==> src/rtl/fetch_ctrl.sv <==
// Program counter, flag register and control-flow resolution for the 8-bit accumulator core.
// Also owns the start/done handshake and a saturating count of RUN cycles.
module fetch_ctrl #(
    parameter int PC_W   = 10,
    parameter int LUT_AW = 4,
    parameter int CNT_W  = 16
) (
    input  logic              clk,
    input  logic              reset,
    input  logic              start,
    input  logic              flag_in,
    input  logic              flag_we,
    input  logic              branch,
    input  logic              jump,
    input  logic              halt,
    input  logic [LUT_AW-1:0] tgt_idx,
    input  logic              lut_we,
    input  logic [LUT_AW-1:0] lut_waddr,
    input  logic [PC_W-1:0]   lut_wdata,
    output logic [PC_W-1:0]   pc,
    output logic              flag_q,
    output logic              running,
    output logic              done,
    output logic [CNT_W-1:0]  cycles
);

    localparam int LUT_N = 1 << LUT_AW;

    typedef enum logic [1:0] {
        ST_IDLE   = 2'd0,
        ST_RUN    = 2'd1,
        ST_HALTED = 2'd2
    } state_t;

    state_t            state_reg, state_next;
    logic [PC_W-1:0]   pc_reg, pc_next;
    logic              flag_reg, flag_next;
    logic [CNT_W-1:0]  cycles_reg, cycles_next;

    logic [PC_W-1:0]   lut_mem [LUT_N];
    logic [LUT_N-1:0]  lut_entry_we;
    logic [PC_W-1:0]   lut_rdata;

    // Branch table: the table must come out of reset all-zero, so it lives in
    // registers rather than block RAM.
    generate
        for (genvar gi = 0; gi < LUT_N; gi++) begin : g_lut_we
            assign lut_entry_we[gi] = lut_we && (lut_waddr == LUT_AW'(gi));
        end
    endgenerate

    always_ff @(posedge clk) begin
        for (int i = 0; i < LUT_N; i++) begin
            if (reset) begin
                lut_mem[i] <= '0;
            end else if (lut_entry_we[i]) begin
                lut_mem[i] <= lut_wdata;
            end
        end
    end

    // Reading the stored array means a same-cycle write is only seen next cycle.
    assign lut_rdata = lut_mem[tgt_idx];

    always_comb begin
        state_next  = state_reg;
        pc_next     = pc_reg;
        flag_next   = flag_reg;
        cycles_next = cycles_reg;
        unique case (state_reg)
            ST_IDLE, ST_HALTED: begin
                if (start) begin
                    state_next  = ST_RUN;
                    pc_next     = '0;
                    flag_next   = 1'b0;
                    cycles_next = '0;
                end
            end
            ST_RUN: begin
                if (cycles_reg != {CNT_W{1'b1}}) begin
                    cycles_next = cycles_reg + CNT_W'(1);
                end
                if (flag_we) begin
                    flag_next = flag_in;
                end
                // The branch decision uses the flag as it stood before this edge.
                if (halt) begin
                    state_next = ST_HALTED;
                end else if (jump || (branch && flag_reg)) begin
                    pc_next = lut_rdata;
                end else begin
                    pc_next = pc_reg + PC_W'(1);
                end
            end
            default: begin
                state_next = ST_IDLE;
            end
        endcase
    end

    always_ff @(posedge clk) begin
        if (reset) begin
            state_reg  <= ST_IDLE;
            pc_reg     <= '0;
            flag_reg   <= 1'b0;
            cycles_reg <= '0;
        end else begin
            state_reg  <= state_next;
            pc_reg     <= pc_next;
            flag_reg   <= flag_next;
            cycles_reg <= cycles_next;
        end
    end

    assign pc      = pc_reg;
    assign flag_q  = flag_reg;
    assign running = (state_reg == ST_RUN);
    assign done    = (state_reg == ST_HALTED);
    assign cycles  = cycles_reg;

endmodule

==> config.mk <==
export PLATFORM = asap7
export DESIGN_NAME = fetch_ctrl
export DESIGN_NICKNAME = d
export VERILOG_FILES = /design/src/rtl/fetch_ctrl.sv
export SDC_FILE = /design/constraint.sdc
export NUM_CORES = 1
export LEC_CHECK = 0
export ABC_AREA = 1
export BUFFER_PORTS_ARGS = -buffer_cell BUFx2_ASAP7_75t_R
export CORE_MARGIN = 0.75
export CORE_UTILIZATION = 40
export CORNER = TC
export DETAILED_ROUTE_END_ITERATION = 12
export PLACE_DENSITY = 0.58
export SETUP_SLACK_MARGIN = 10.0
export SYNTH_ARGS = -nofsm -noshare
export SYNTH_HDL_FRONTEND = slang
export SYNTH_SLANG_ARGS = --single-unit
==> constraint.sdc <==
# times in ps, capacitances in fF
create_clock -name clk -period 270 [get_ports clk]
set_input_delay 27 -clock clk [delete_from_list [all_inputs] [get_ports clk]]
set_output_delay 27 -clock clk [all_outputs]
set_load 2 [all_outputs]
After elaboration in Yosys (flattened, before gate mapping)
Memory sizes are Yosys's and may differ from the RTL's.
Index checks and enable logic that the tools add are counted.
Word-level totals
  flip-flop bits (word level): 29
  latch bits: 0
  memory bits (writable): 160
  ROM bits: 0
  bits of input ports: 27
  output and inout bits: 29
  word-level logic and storage cells: 151
  memories kept: 1
Cells by class
  $add $sub $neg: 2
  $mul: 0
  divide/modulo/power cells: 0
  magnitude comparators: 0
  equality and inequality tests: 23
  shift operators: 0
  multiplexer cells: 79
  bitwise operators: 16
  reduce and logical (&&, ||, !) cells: 26
Memories
  lut_mem: depth 16, bits a word 10, read ports 1, clocked after memory_dff 0, write ports 16, line 40  | logic [PC_W-1:0] lut_mem [LUT_N];
Operator list (count)
  10-bit two-way mux: 19
  1-bit two-way mux: 52
  4-bit equality test (second input constant): 8
  16-bit two-way mux: 2
  16-bit case mux with 2 select lines: 1
  10-bit case mux with 2 select lines: 1
  1-bit logical AND: 17
  16-bit by 1-bit adder with 16-bit output (second input constant): 1
  4-bit by 3-bit equality test with 1-bit output (second input constant): 4
  16-bit inequality test (second input constant): 1
  1-bit OR: 16
  10-bit by 1-bit adder with 10-bit output (second input constant): 1
  3-bit AND reduction: 3
  4-bit by 2-bit equality test with 1-bit output (second input constant): 2
  2-bit inequality test (second input constant): 4
  4-bit by 1-bit equality test with 1-bit output (second input constant): 1
  4-bit logical NOT: 1
  2-bit two-way mux: 2
  2-bit case mux with 2 select lines: 1
  2-bit by 1-bit equality test with 1-bit output (second input constant): 1
  2-bit equality test (second input constant): 1
  2-bit logical NOT: 1
  2-bit by 1-bit inequality test with 1-bit output (second input constant): 1
  1-bit case mux with 2 select lines: 1
  4 further kinds: 4

Depth between registers and ports, before layout
Gate-level depths: netlist of run 1.
  depth after elaboration: 6
  mapped depth: 10
  mapped depth without buffers: 9

Worst setup path before layout of run 1
Ideal clock, no wire load.
  path type: register to register
  start: register cycles_reg[0] (netlist: cycles[0])
  end: register cycles_reg[1] (netlist: cycles[1])
  setup time: 21.5 ps
  arrival time: 242.6 ps
  required time: 248.5 ps
  setup slack: 6.0 ps
  stages on the path, launching flop included: 9
  path buffers: 1
  period minus slack after synthesis: 264.0 ps
  cells stage by stage: DFFHQNx1 NOR2x2 AND3x2 AND2x4 AOI21x1 NOR2x2 BUFx12f NAND2x2 AOI21x1
On the way
  longest elaborated chain between the ends: 3
  elaborated cells on any way between the ends: 6
  classes of those cells: add/sub: 1; eq/ne: 2; mux: 2; reduce/logical: 1
Ends and longest elaborated chain
  start: declaration: line 38  | logic [CNT_W-1:0] cycles_reg, cycles_next;
  start signal: assignment: line 111  | cycles_reg <= cycles_next;
  16-bit by 1-bit adder with 16-bit output or 16-bit inequality test (tied branches): line 81, 80
  16-bit two-way mux or 2-bit by 1-bit inequality test with 1-bit output (tied branches)
  16-bit case mux with 2 select lines or 3-bit AND reduction (tied branches)
Several ways; a longest one is shown, not always the timed one. The select of a mux whose other input is x is not followed.
A chain may end at the register's enable or synchronous reset.

Worst setup path in the final report of run 1
  start: register state_reg[0]
  end: output running
On the way
  longest elaborated chain between the ends: 1
Ends and longest elaborated chain
  start: declaration: line 35  | state_t state_reg, state_next;
  start signal: assignment: line 108  | state_reg <= state_next;
  2-bit by 1-bit equality test with 1-bit output: line 117  | assign running = (state_reg == ST_RUN);
  end: declaration: line 22  | output logic running,
Every way passes these cells.

==> impl_metrics.json, run 1 <==
{
  "ff2ff_path_depth": 8,
  "die_area_um2": 400,
  "setup_viol_count_final": 0,
  "core_um2": 339,
  "outcome": "finished clean",
  "grt_max_degree": 59,
  "synth_nets": 1121,
  "ys_seq_area_share_pct": 40.3,
  "final_nets": 1213,
  "multiInputGateArea_um2": 66.0,
  "timing.hold.worst_path_depth": 6,
  "place.gp.congestion": 0.576,
  "cp_max_fo": 2,
  "clock_latency_ps": 88,
  "vias": 10200,
  "synth_cells": 1094,
  "fin_cells": 1335,
  "wl_per_cell_um": 2.48,
  "cts_max_level": 4,
  "cts_tree": "built",
  "path_class": "register to output port",
  "crit_path_end_kind": "output port",
  "grt_pass1_vias": 9070,
  "ir_worst_vdd_uv": 4520,
  "clock_path_buffers": 2,
  "clock-sinks": 189,
  "r2r-end": "cycles[11]$_SDFFE_PP0P_",
  "largest_reg_flops": 160,
  "numCtsBuffers": 17,
  "num-fill-cells": 1774,
  "vias_per_cell": 7.68,
  "diodes": 0,
  "drt_drc_violations_left": 0,
  "fmax_mhz": 3960,
  "grt_pass1_wl_mm": 5.04,
  "post-synth-top-area-cell": "DFFHQNx1",
  "die_h_um": 20.0,
  "synth_common_cells": "INVx1 (200), DFFHQNx1 (189), AO32x1 (160), AOI21x1 (88), BUFx2 (78)",
  "r2r_start": "cycles[1]$_SDFFE_PP0P_",
  "rsz0062_at_grt": "true",
  "ys_ff_latch": 189,
  "overflow": 0,
  "path_clk_slew_ps": 19,
  "synth_top_area_share_pct": 40.3,
  "drt_pre_antenna_iters": 4,
  "cp.required_ps": 243,
  "yosysUniqueCellTypes": 33,
  "start_util_pct": 40.4,
  "portBuffers": 55,
  "synthTopCellsByArea": "DFFHQNx1 (40%), AO32x1 (14%), AOI21x1 (7.5%)",
  "ant_nets": 0,
  "synthesis.area_um2": 137,
  "dpl.hpwl_mm": 2.12,
  "final_util_pct": 45.5,
  "drv_slew": 0,
  "max_cap_viol_count": 0,
  "setup_ws_ps": 17.7,
  "post-place-ws_ps": 8.63,
  "min_path_type": "input port to register",
  "yosysMostFrequentCell": "INVx1",
  "period_share_pct": 93.4,
  "skew_ps": 5.65,
  "critical_path_arrival_ps": 225,
  "syn-mean-instance-area_um2": 0.125,
  "hold_viol": 0,
  "worstHoldEndpoint": "cycles[13]$_SDFFE_PP0P_",
  "drt_iter0_drc": 311,
  "dp.cells": 1274,
  "worstMarginPinSlew_ps": 113,
  "cp-start-kind": "register",
  "r2r_slack_ps": 20,
  "yosys_warnings": 1,
  "rows": 68,
  "area.sequential_um2": 55.1,
  "drive_above_1_share_pct": 24.7,
  "period_needed_ps": 252,
  "slew_headroom_pct": 64.6,
  "leakage_nw": 136,
  "grt.total_usage_pct": 10.0,
  "cts_root_buf": "BUFx4",
  "wirelength_mm": 3.31,
  "async_reset_ff_share_pct": 0,
  "synth_ff_type": "DFFHQNx1",
  "p_per_area_nw_per_um2": 11600,
  "tns_ps": 0,
  "io_pins": 56,
  "hold_path_startpoint": "start",
  "syn2layout_area_growth_pct": 12.7,
  "die_w_um": 20.0
}
## worst max-delay path, stage by stage (launching register included)
cell and delay (ps):
DFFHQNx1 60, INVx2 15, NAND2x2 14, INVx2 11, BUFx6f 18, BUFx2 21
## through the flow
stage / power (W) / area (um^2) / hold slack (ps)
after floorplan: 0.00105 / 137 / 37.0
after global placement: 0.00111 / 146 / 59.6
after detailed placement: 0.00111 / 146 / 59.2
after CTS: 0.00180 / 154 / 3.38
after global routing: 0.00183 / 154 / 3.43
final: 0.00179 / 154 / 4.11
## layout make-up
type	count	share of cell area (%)
well taps	136	2.57
clock buffers	24	3.06
flip-flops and latches	189	35.7
inverters	207	6.05
clock inverters	8	0.662
multi-input cells	611	42.8
repair buffers	160	9.14
## repair_timing
item	in CTS	in global routing
setup endpoints to repair	6	9
resized for setup	7	2
pin swaps	1	1
endpoints found under the hold margin	172	0
hold buffers	19	0
setup buffers	5	5
## cells in the final DEF (no fill, tap or decap), types with 2 or more instances in the layout
cell / count
NAND2x1: 59
BUFx2: 74
AND4x1: 5
INVx3: 5
NOR2x1: 65
AND2x4: 2
BUFx4f: 2
AND2x2: 11
INVx2: 6
INVx1: 196
AND3x1: 2
NOR2x2: 3
NAND3x1: 2
NAND2x2: 10
DFFHQNx1: 189
INVx5: 5
OA21x2: 49
OAI21x1: 65
NOR3x1: 4
BUFx3: 70
AO32x1: 160
BUFx10: 22
BUFx6f: 14
XOR2x2: 14
AOI21x1: 88
OR3x1: 10
AO21x1: 55
OR4x1: 2
## kinds of logic after synthesis
group	after synthesis	share of synthesized area, %
flip-flops	189	40.3
buffers and inverters	294	11.7
XOR/XNOR	14	1.64
AND/OR/NAND/NOR	178	12.4
AO/OA/AOI/OAI	419	34.1
## routing by layer
metal | up-vias | wire, um | GRT usage (%)
M4 | 33 | 297 | 2.54
M7 | - | 0 | 0
M5 | 0 | 31 | 1.34
M6 | 0 | 0 | 0
M1 | 3958 | - | -
M2 | 5692 | 1340 | 24.3
M3 | 566 | 1640 | 20.3
## worst max-delay path by stage
stage / start / end / slack (ps) / cells past startpoint
3_5_place_dp: cycles[1]$_SDFFE_PP0P_ / cycles[10]$_SDFFE_PP0P_ / 9 / 8
3_3_place_gp: cycles[0]$_SDFFE_PP0P_ / cycles[10]$_SDFFE_PP0P_ / 12 / 8
4_1_cts: state_reg[0]$_SDFFE_PP0P_ / running / 11 / 5
2_1_floorplan: cycles[8]$_SDFFE_PP0P_ / cycles[13]$_SDFFE_PP0P_ / 9 / 8
5_1_grt: state_reg[0]$_SDFFE_PP0P_ / running / 8 / 5
6_report: state_reg[0]$_SDFFE_PP0P_ / running / 18 / 5
## report_power, final
group | leakage, nW | switching (W) | internal (W)
combinational | 86.7 | 0.000148 | 0.0000853
sequential | 41.5 | 0.00000682 | 0.000845
clock | 8.00 | 0.000330 | 0.000377
Note: power is estimated with default switching activity, not from simulation.
==> run 2: changes to the inputs <==
Settings changed: PLACE_DENSITY 0.58 to 0.56.
Clock period 270 ps to 290 ps, I/O delays scaled along.
==> run 2 against run 1 <==
Effect of this change:
- register-to-register slack about the same
- sequential cell count unchanged
- cell count shrank 2.0%
- clock skew is 1.7 ps higher
- clock-buffer cell count shrank 5
- non-clock buffer count is 26 lower
- worst hold slack improved by 2.6 ps
- worst setup slack gained 1.0 ps
- sequential power decreased by 7.0%
- cell area shrank 1.3%
==> impl_metrics.json, run 2 (synthesis gave the netlist of run 1 again) <==
{
  "grt_use_m4_pct": 2.04,
  "core_um2": 339,
  "setup_viol_count_final": 0,
  "cts_max_level": 4,
  "portBuffers": 55,
  "rows": 68,
  "drt_pre_antenna_iters": 4,
  "die_h_um": 20.0,
  "crit_family": "simple AND/OR/NAND/NOR gates",
  "cp_slowest_stage_delay_ps": 66,
  "dpl.hpwl_mm": 2.04,
  "diodes": 0,
  "worstMarginPinSlew_ps": 116,
  "clock-sinks": 189,
  "final_nets": 1187,
  "drt_iter0_drc": 129,
  "drv_slew": 0,
  "grt_pass1_vias": 8868,
  "gr-usage-m3_pct": 20.1,
  "die_area_um2": 400,
  "drt_drc_violations_left": 0,
  "tns_ps": 0,
  "period_needed_ps": 271,
  "vias_per_cell": 7.71,
  "grt_pass1_wl_mm": 5.00,
  "drive_above_1_share_pct": 22.8,
  "skew_ps": 7.34,
  "cts_root_buf": "BUFx4",
  "crit_path_end_kind": "register",
  "cp-start-kind": "register",
  "leakage_nw": 131,
  "num-fill-cells": 1740,
  "final_cell_mix": "INVx1 (198), DFFHQNx1 (189), AO32x1 (160)",
  "rsz0062_at_grt": "false",
  "die_w_um": 20.0,
  "ir_worst_vdd_uv": 4520,
  "grt-busiest-layer": "M2",
  "syn2layout_area_growth_pct": 11.2,
  "largest_reg_flops": 160,
  "ant_nets": 0,
  "max_cap_viol_count": 0,
  "fin_area_um2": 152,
  "fmax_mhz": 3690,
  "p_per_area_nw_per_um2": 10900,
  "clock_path_buffers": 2,
  "cp_max_fo": 8,
  "critical_path_arrival_ps": 349,
  "multiInputGateArea_um2": 65.9,
  "wl_per_cell_um": 2.51,
  "groute.layer.m2.usage_pct": 24.7,
  "path_class": "register to register",
  "min_path_type": "input port to register",
  "outcome": "finished clean",
  "grt.total_usage_pct": 9.99,
  "detailed_place.area_um2": 143,
  "dp.cells": 1244,
  "vias": 10100,
  "io_pins": 56,
  "area.sequential_um2": 55.1,
  "overflow": 0,
  "grt_max_degree": 52,
  "path_clk_slew_ps": 19,
  "wirelength_mm": 3.28,
  "period_share_pct": 93.5,
  "hold_ws_ps": 6.74,
  "hold_viol": 0,
  "start_util_pct": 40.4,
  "slowest_stage": "DFFHQNx1",
  "crit_chain": "NOR2x1, AND2x4, INVx2, NOR3x1, AOI21x1, NOR2x2, BUFx6f, NAND2x2, AOI21x1",
  "cp.required_ps": 367,
  "numCtsBuffers": 17,
  "slew_headroom_pct": 63.7,
  "place.gp.congestion": 0.561,
  "mostFrequentLayoutCell": "INVx1",
  "cp_common_cell": "AOI21x1",
  "final_util_pct": 44.9,
  "fin_cells": 1308,
  "cp.buffers_inverters": 2,
  "clock_latency_ps": 89,
  "cts_tree": "built"
}
## run 2: timing repair
item,4_1_cts,5_1_grt
setup buffers,3,11
setup endpoints to repair,4,11
endpoints found under the hold margin,171,0
hold buffers,19,0
gates resized for setup,5,0
pin swaps,1,1
## run 2: layout make-up
cell class | count | area share [%]
timing repair buffer | 134 | 7.54
sequential | 189 | 36.2
clock inverter | 12 | 1.60
multi-input combinational | 611 | 43.3
clock buffer | 19 | 2.63
inverter | 207 | 6.11
tap | 136 | 2.61
## run 2: worst register-to-register path: stages (launching register included)
cell,delay [ps]
DFFHQNx1,66
NOR2x1,29
AND2x4,27
INVx2,9
NOR3x1,14
AOI21x1,28
NOR2x2,30
BUFx6f,34
NAND2x2,16
AOI21x1,9
## run 2: per-layer routing
| layer | wire length [um] | share of wire [%] | up-vias |
|---|---|---|---|
| M1 | - | - | 3905 |
| M2 | 1400 | 43 | 5660 |
| M3 | 1610 | 49 | 487 |
| M4 | 237 | 7.2 | 32 |
| M5 | 31 | 0.94 | 0 |
| M6 | 0 | 0 | 0 |
| M7 | 0 | 0 | - |
## run 2: report_power, final
| group | switching [W] | leakage, nW | internal (W) | total, W |
|---|---|---|---|---|
| sequential | 0.00000651 | 41.5 | 0.000786 | 0.000792 |
| clock | 0.000333 | 7.88 | 0.000321 | 0.000654 |
| combinational | 0.000136 | 81.7 | 0.0000754 | 0.000212 |
| total | 0.000476 | 131 | 0.00118 | 0.00166 |
## run 2: worst paths after layout
path | startpoint | end | slack (ps) | depth (start not counted)
hold / removal | start | cycles[13]$_SDFFE_PP0P_ | 7 | 6
setup reg to reg | cycles[10]$_SDFFE_PP0P_ | cycles[3]$_SDFFE_PP0P_ | 19 | 9
setup / recovery | cycles[10]$_SDFFE_PP0P_ | cycles[3]$_SDFFE_PP0P_ | 19 | 9
hold reg to reg | cycles[15]$_SDFFE_PP0P_ | cycles[15]$_SDFFE_PP0P_ | 62 | 1
## run 2: stage by stage
step,worst slack [ps],power [W]
2_1_floorplan,26.0,0.000978
3_3_place_gp,13.2,0.00102
3_5_place_dp,11.2,0.00102
4_1_cts,12.3,0.00166
5_1_grt,12.1,0.00169
6_report,18.8,0.00166
==> run 3: changes to the inputs <==
Settings changed: ABC_AREA 1 to default.
==> run 3 against run 2 <==
Effect of this change:
- total power grew 2.7%
- synthesized cell count grew 0.91%
- critical endpoint is now cycles[8]$_SDFFE_PP0P_
- cell area grew 3.4%
- worst setup slack got worse by 7.4 ps
- first-iteration DRC count increased by 110%
- critical path depth down 1
- largest cell class unchanged
- combinational power is 2% lower
- register-to-register slack got worse by 7 ps
- cell count grew 2.4%
- largest power group unchanged
- sequential share of layout area down 1.2 points
- global-route usage increased by 0.091 points
==> impl_metrics.json, run 3 <==
{
  "wl_m4_um": 276,
  "ys_ff_latch": 189,
  "drt_pre_antenna_iters": 4,
  "cp.required_ps": 365,
  "yosysUniqueCellTypes": 36,
  "grt.total_usage_pct": 10.1,
  "skew_ps": 6.79,
  "hold_viol": 0,
  "drt_iter0_drc": 277,
  "core_um2": 348,
  "routed-wl-m3_mm": 1.63,
  "internal_power_w": 0.00127,
  "synth_ff_type": "DFFHQNx1",
  "setup_ws_ps": 11.3,
  "post-synth-top-area-cell": "DFFHQNx1",
  "vias": 10400,
  "final_nets": 1216,
  "place.gp.congestion": 0.564,
  "rsz0062_at_grt": "true",
  "synth_cells": 1104,
  "synthesis.area_um2": 140,
  "slew_headroom_pct": 49.9,
  "clock_latency_ps": 89,
  "period_share_pct": 96.1,
  "grt_pass1_wl_mm": 5.10,
  "dpl.hpwl_mm": 2.32,
  "period_needed_ps": 279,
  "m2_length_mm": 1.44,
  "vias_per_cell": 7.76,
  "grt_pass1_vias": 9107,
  "post-place-ws_ps": 2.37,
  "start_util_pct": 40.2,
  "largest_reg_flops": 160,
  "drive_above_1_share_pct": 40.0,
  "cts_tree": "built",
  "max_cap_viol_count": 0,
  "cp_max_fo": 5,
  "synth_nets": 1131,
  "die_w_um": 20.2,
  "async_reset_ff_share_pct": 0,
  "cp-start-kind": "register",
  "p_sw_share_pct": 25.2,
  "worstMarginPinSlew_ps": 160,
  "path_class": "register to register",
  "final_cell_mix": "DFFHQNx1 (189), OA21x2 (150), INVx1 (125)",
  "portBuffers": 55,
  "cts_max_level": 4,
  "clock-sinks": 189,
  "leakage_nw": 159,
  "numCtsBuffers": 17,
  "critical_path_arrival_ps": 353,
  "tns_ps": 0,
  "yosysMostFrequentCell": "DFFHQNx1",
  "die_h_um": 20.2,
  "io_pins": 56,
  "combPwrFrac_pct": 12.2,
  "setup_viol_count_final": 0,
  "wirelength_mm": 3.39,
  "overflow": 0,
  "p_per_area_nw_per_um2": 10800,
  "ir_worst_vdd_uv": 3460,
  "path_clk_slew_ps": 20,
  "synthTopCellsByArea": "DFFHQNx1 (39%), OA21x2 (11%), OAI21x1 (9.4%)",
  "grt_max_degree": 53,
  "crit_path_end_kind": "register",
  "rows": 69,
  "syn2layout_area_growth_pct": 12.3,
  "drv_slew": 0,
  "min_path_type": "input port to register",
  "clock_path_buffers": 2,
  "yosys_warnings": 1,
  "clockPowerShare_pct": 40.5,
  "drt_drc_violations_left": 0,
  "die_area_um2": 409,
  "diodes": 0,
  "syn-mean-instance-area_um2": 0.127,
  "fmax_mhz": 3590,
  "power_frac_seq_pct": 47.3,
  "cts_root_buf": "BUFx4",
  "synth_top_area_share_pct": 39.3,
  "ant_nets": 0,
  "mostFrequentLayoutCell": "DFFHQNx1",
  "outcome": "finished clean",
  "wl_per_cell_um": 2.53,
  "synth_common_cells": "DFFHQNx1 (189), OA21x2 (150), INVx1 (127), OAI21x1 (113), NAND2x1 (88)",
  "p_switching_w": 0.000429,
  "ys_seq_area_share_pct": 39.3
}
## run 3: final timing paths
kind	to	depth (start not counted)	from	slack, ps
worst max-delay path	cycles[8]$_SDFFE_PP0P_	8	state_reg[0]$_SDFFE_PP0P_	11
worst max register to register	cycles[8]$_SDFFE_PP0P_	8	state_reg[0]$_SDFFE_PP0P_	11
worst min-delay path	lut_mem[5][9]$_SDFFCE_PN0P_	3	lut_wdata[9]	3
worst min register to register	cycles[15]$_SDFFE_PP0P_	1	cycles[15]$_SDFFE_PP0P_	58
## run 3: metrics by stage
| step | hold WS [ps] | cells | util, % | area [um^2] | power (W) |
|---|---|---|---|---|---|
| 2_1_floorplan | 37.2 | 1104 | - | 140 | 0.000988 |
| 3_3_place_gp | 58.3 | 1278 | 42.8 | 149 | 0.00103 |
| 3_5_place_dp | 58.7 | 1278 | 42.8 | 149 | 0.00103 |
| 4_1_cts | 2.03 | 1339 | 45.2 | 157 | 0.00171 |
| 5_1_grt | 0.464 | 1340 | 45.2 | 157 | 0.00174 |
| 6_report | 3.19 | 1340 | 45.2 | 157 | 0.00170 |
## run 3: layout make-up
cell class | count | area, um^2
multi-input combinational | 691 | 71.8
fill | 1771 | 191
clock inverter | 8 | 0.962
sequential | 189 | 55.1
timing repair buffer | 162 | 14.6
inverter | 128 | 5.67
tap | 138 | 4.02
clock buffer | 24 | 5.15
## run 3: timing repair
action,in CTS,in global routing
hold buffers,23,0
setup buffers,5,1
endpoints found under the hold margin,163,0
cloned,1,0
pin swaps,3,0
resized for setup,2,1
setup endpoints to repair,1,3
## run 3: cell families (layout without fill, tap and decap cells)
| kind of cell | after synthesis | count (layout) | share of synthesized area, % |
|---|---|---|---|
| AOI/OAI and AO/OA | 446 | 446 | 34.9 |
| xor gates and xnor gates | 7 | 7 | 0.812 |
| buffers and inverters | 224 | 322 | 9.46 |
| DFF | 189 | 189 | 39.3 |
| and+or+nand+nor | 238 | 238 | 15.5 |
## run 3: per-layer routing
layer	global-route usage [%]	share of wire (%)
M3	20.2	48
M2	24.3	43
M4	2.85	8.1
M5	1.61	1.2
M7	0	0
M6	0	0
## run 3: worst max-delay path, cell delays in order, from the launching register on
cell	delay [ps]
DFFHQNx1	59
BUFx3	25
NAND2x2	11
AND4x1	19
AO32x1	34
BUFx6f	22
OR4x1	43
XNOR2x2	33
AND2x2	19
## run 3: power by group through the flow
stage                     clock (W)  sequential (W)  combinational, W
after floorplan                   0        0.000835          0.000153
after global placement            0        0.000835          0.000198
after detailed placement          0        0.000835          0.000198
after CTS                  0.000697        0.000807          0.000206
after global routing       0.000719        0.000805          0.000216
final                      0.000690        0.000806          0.000207
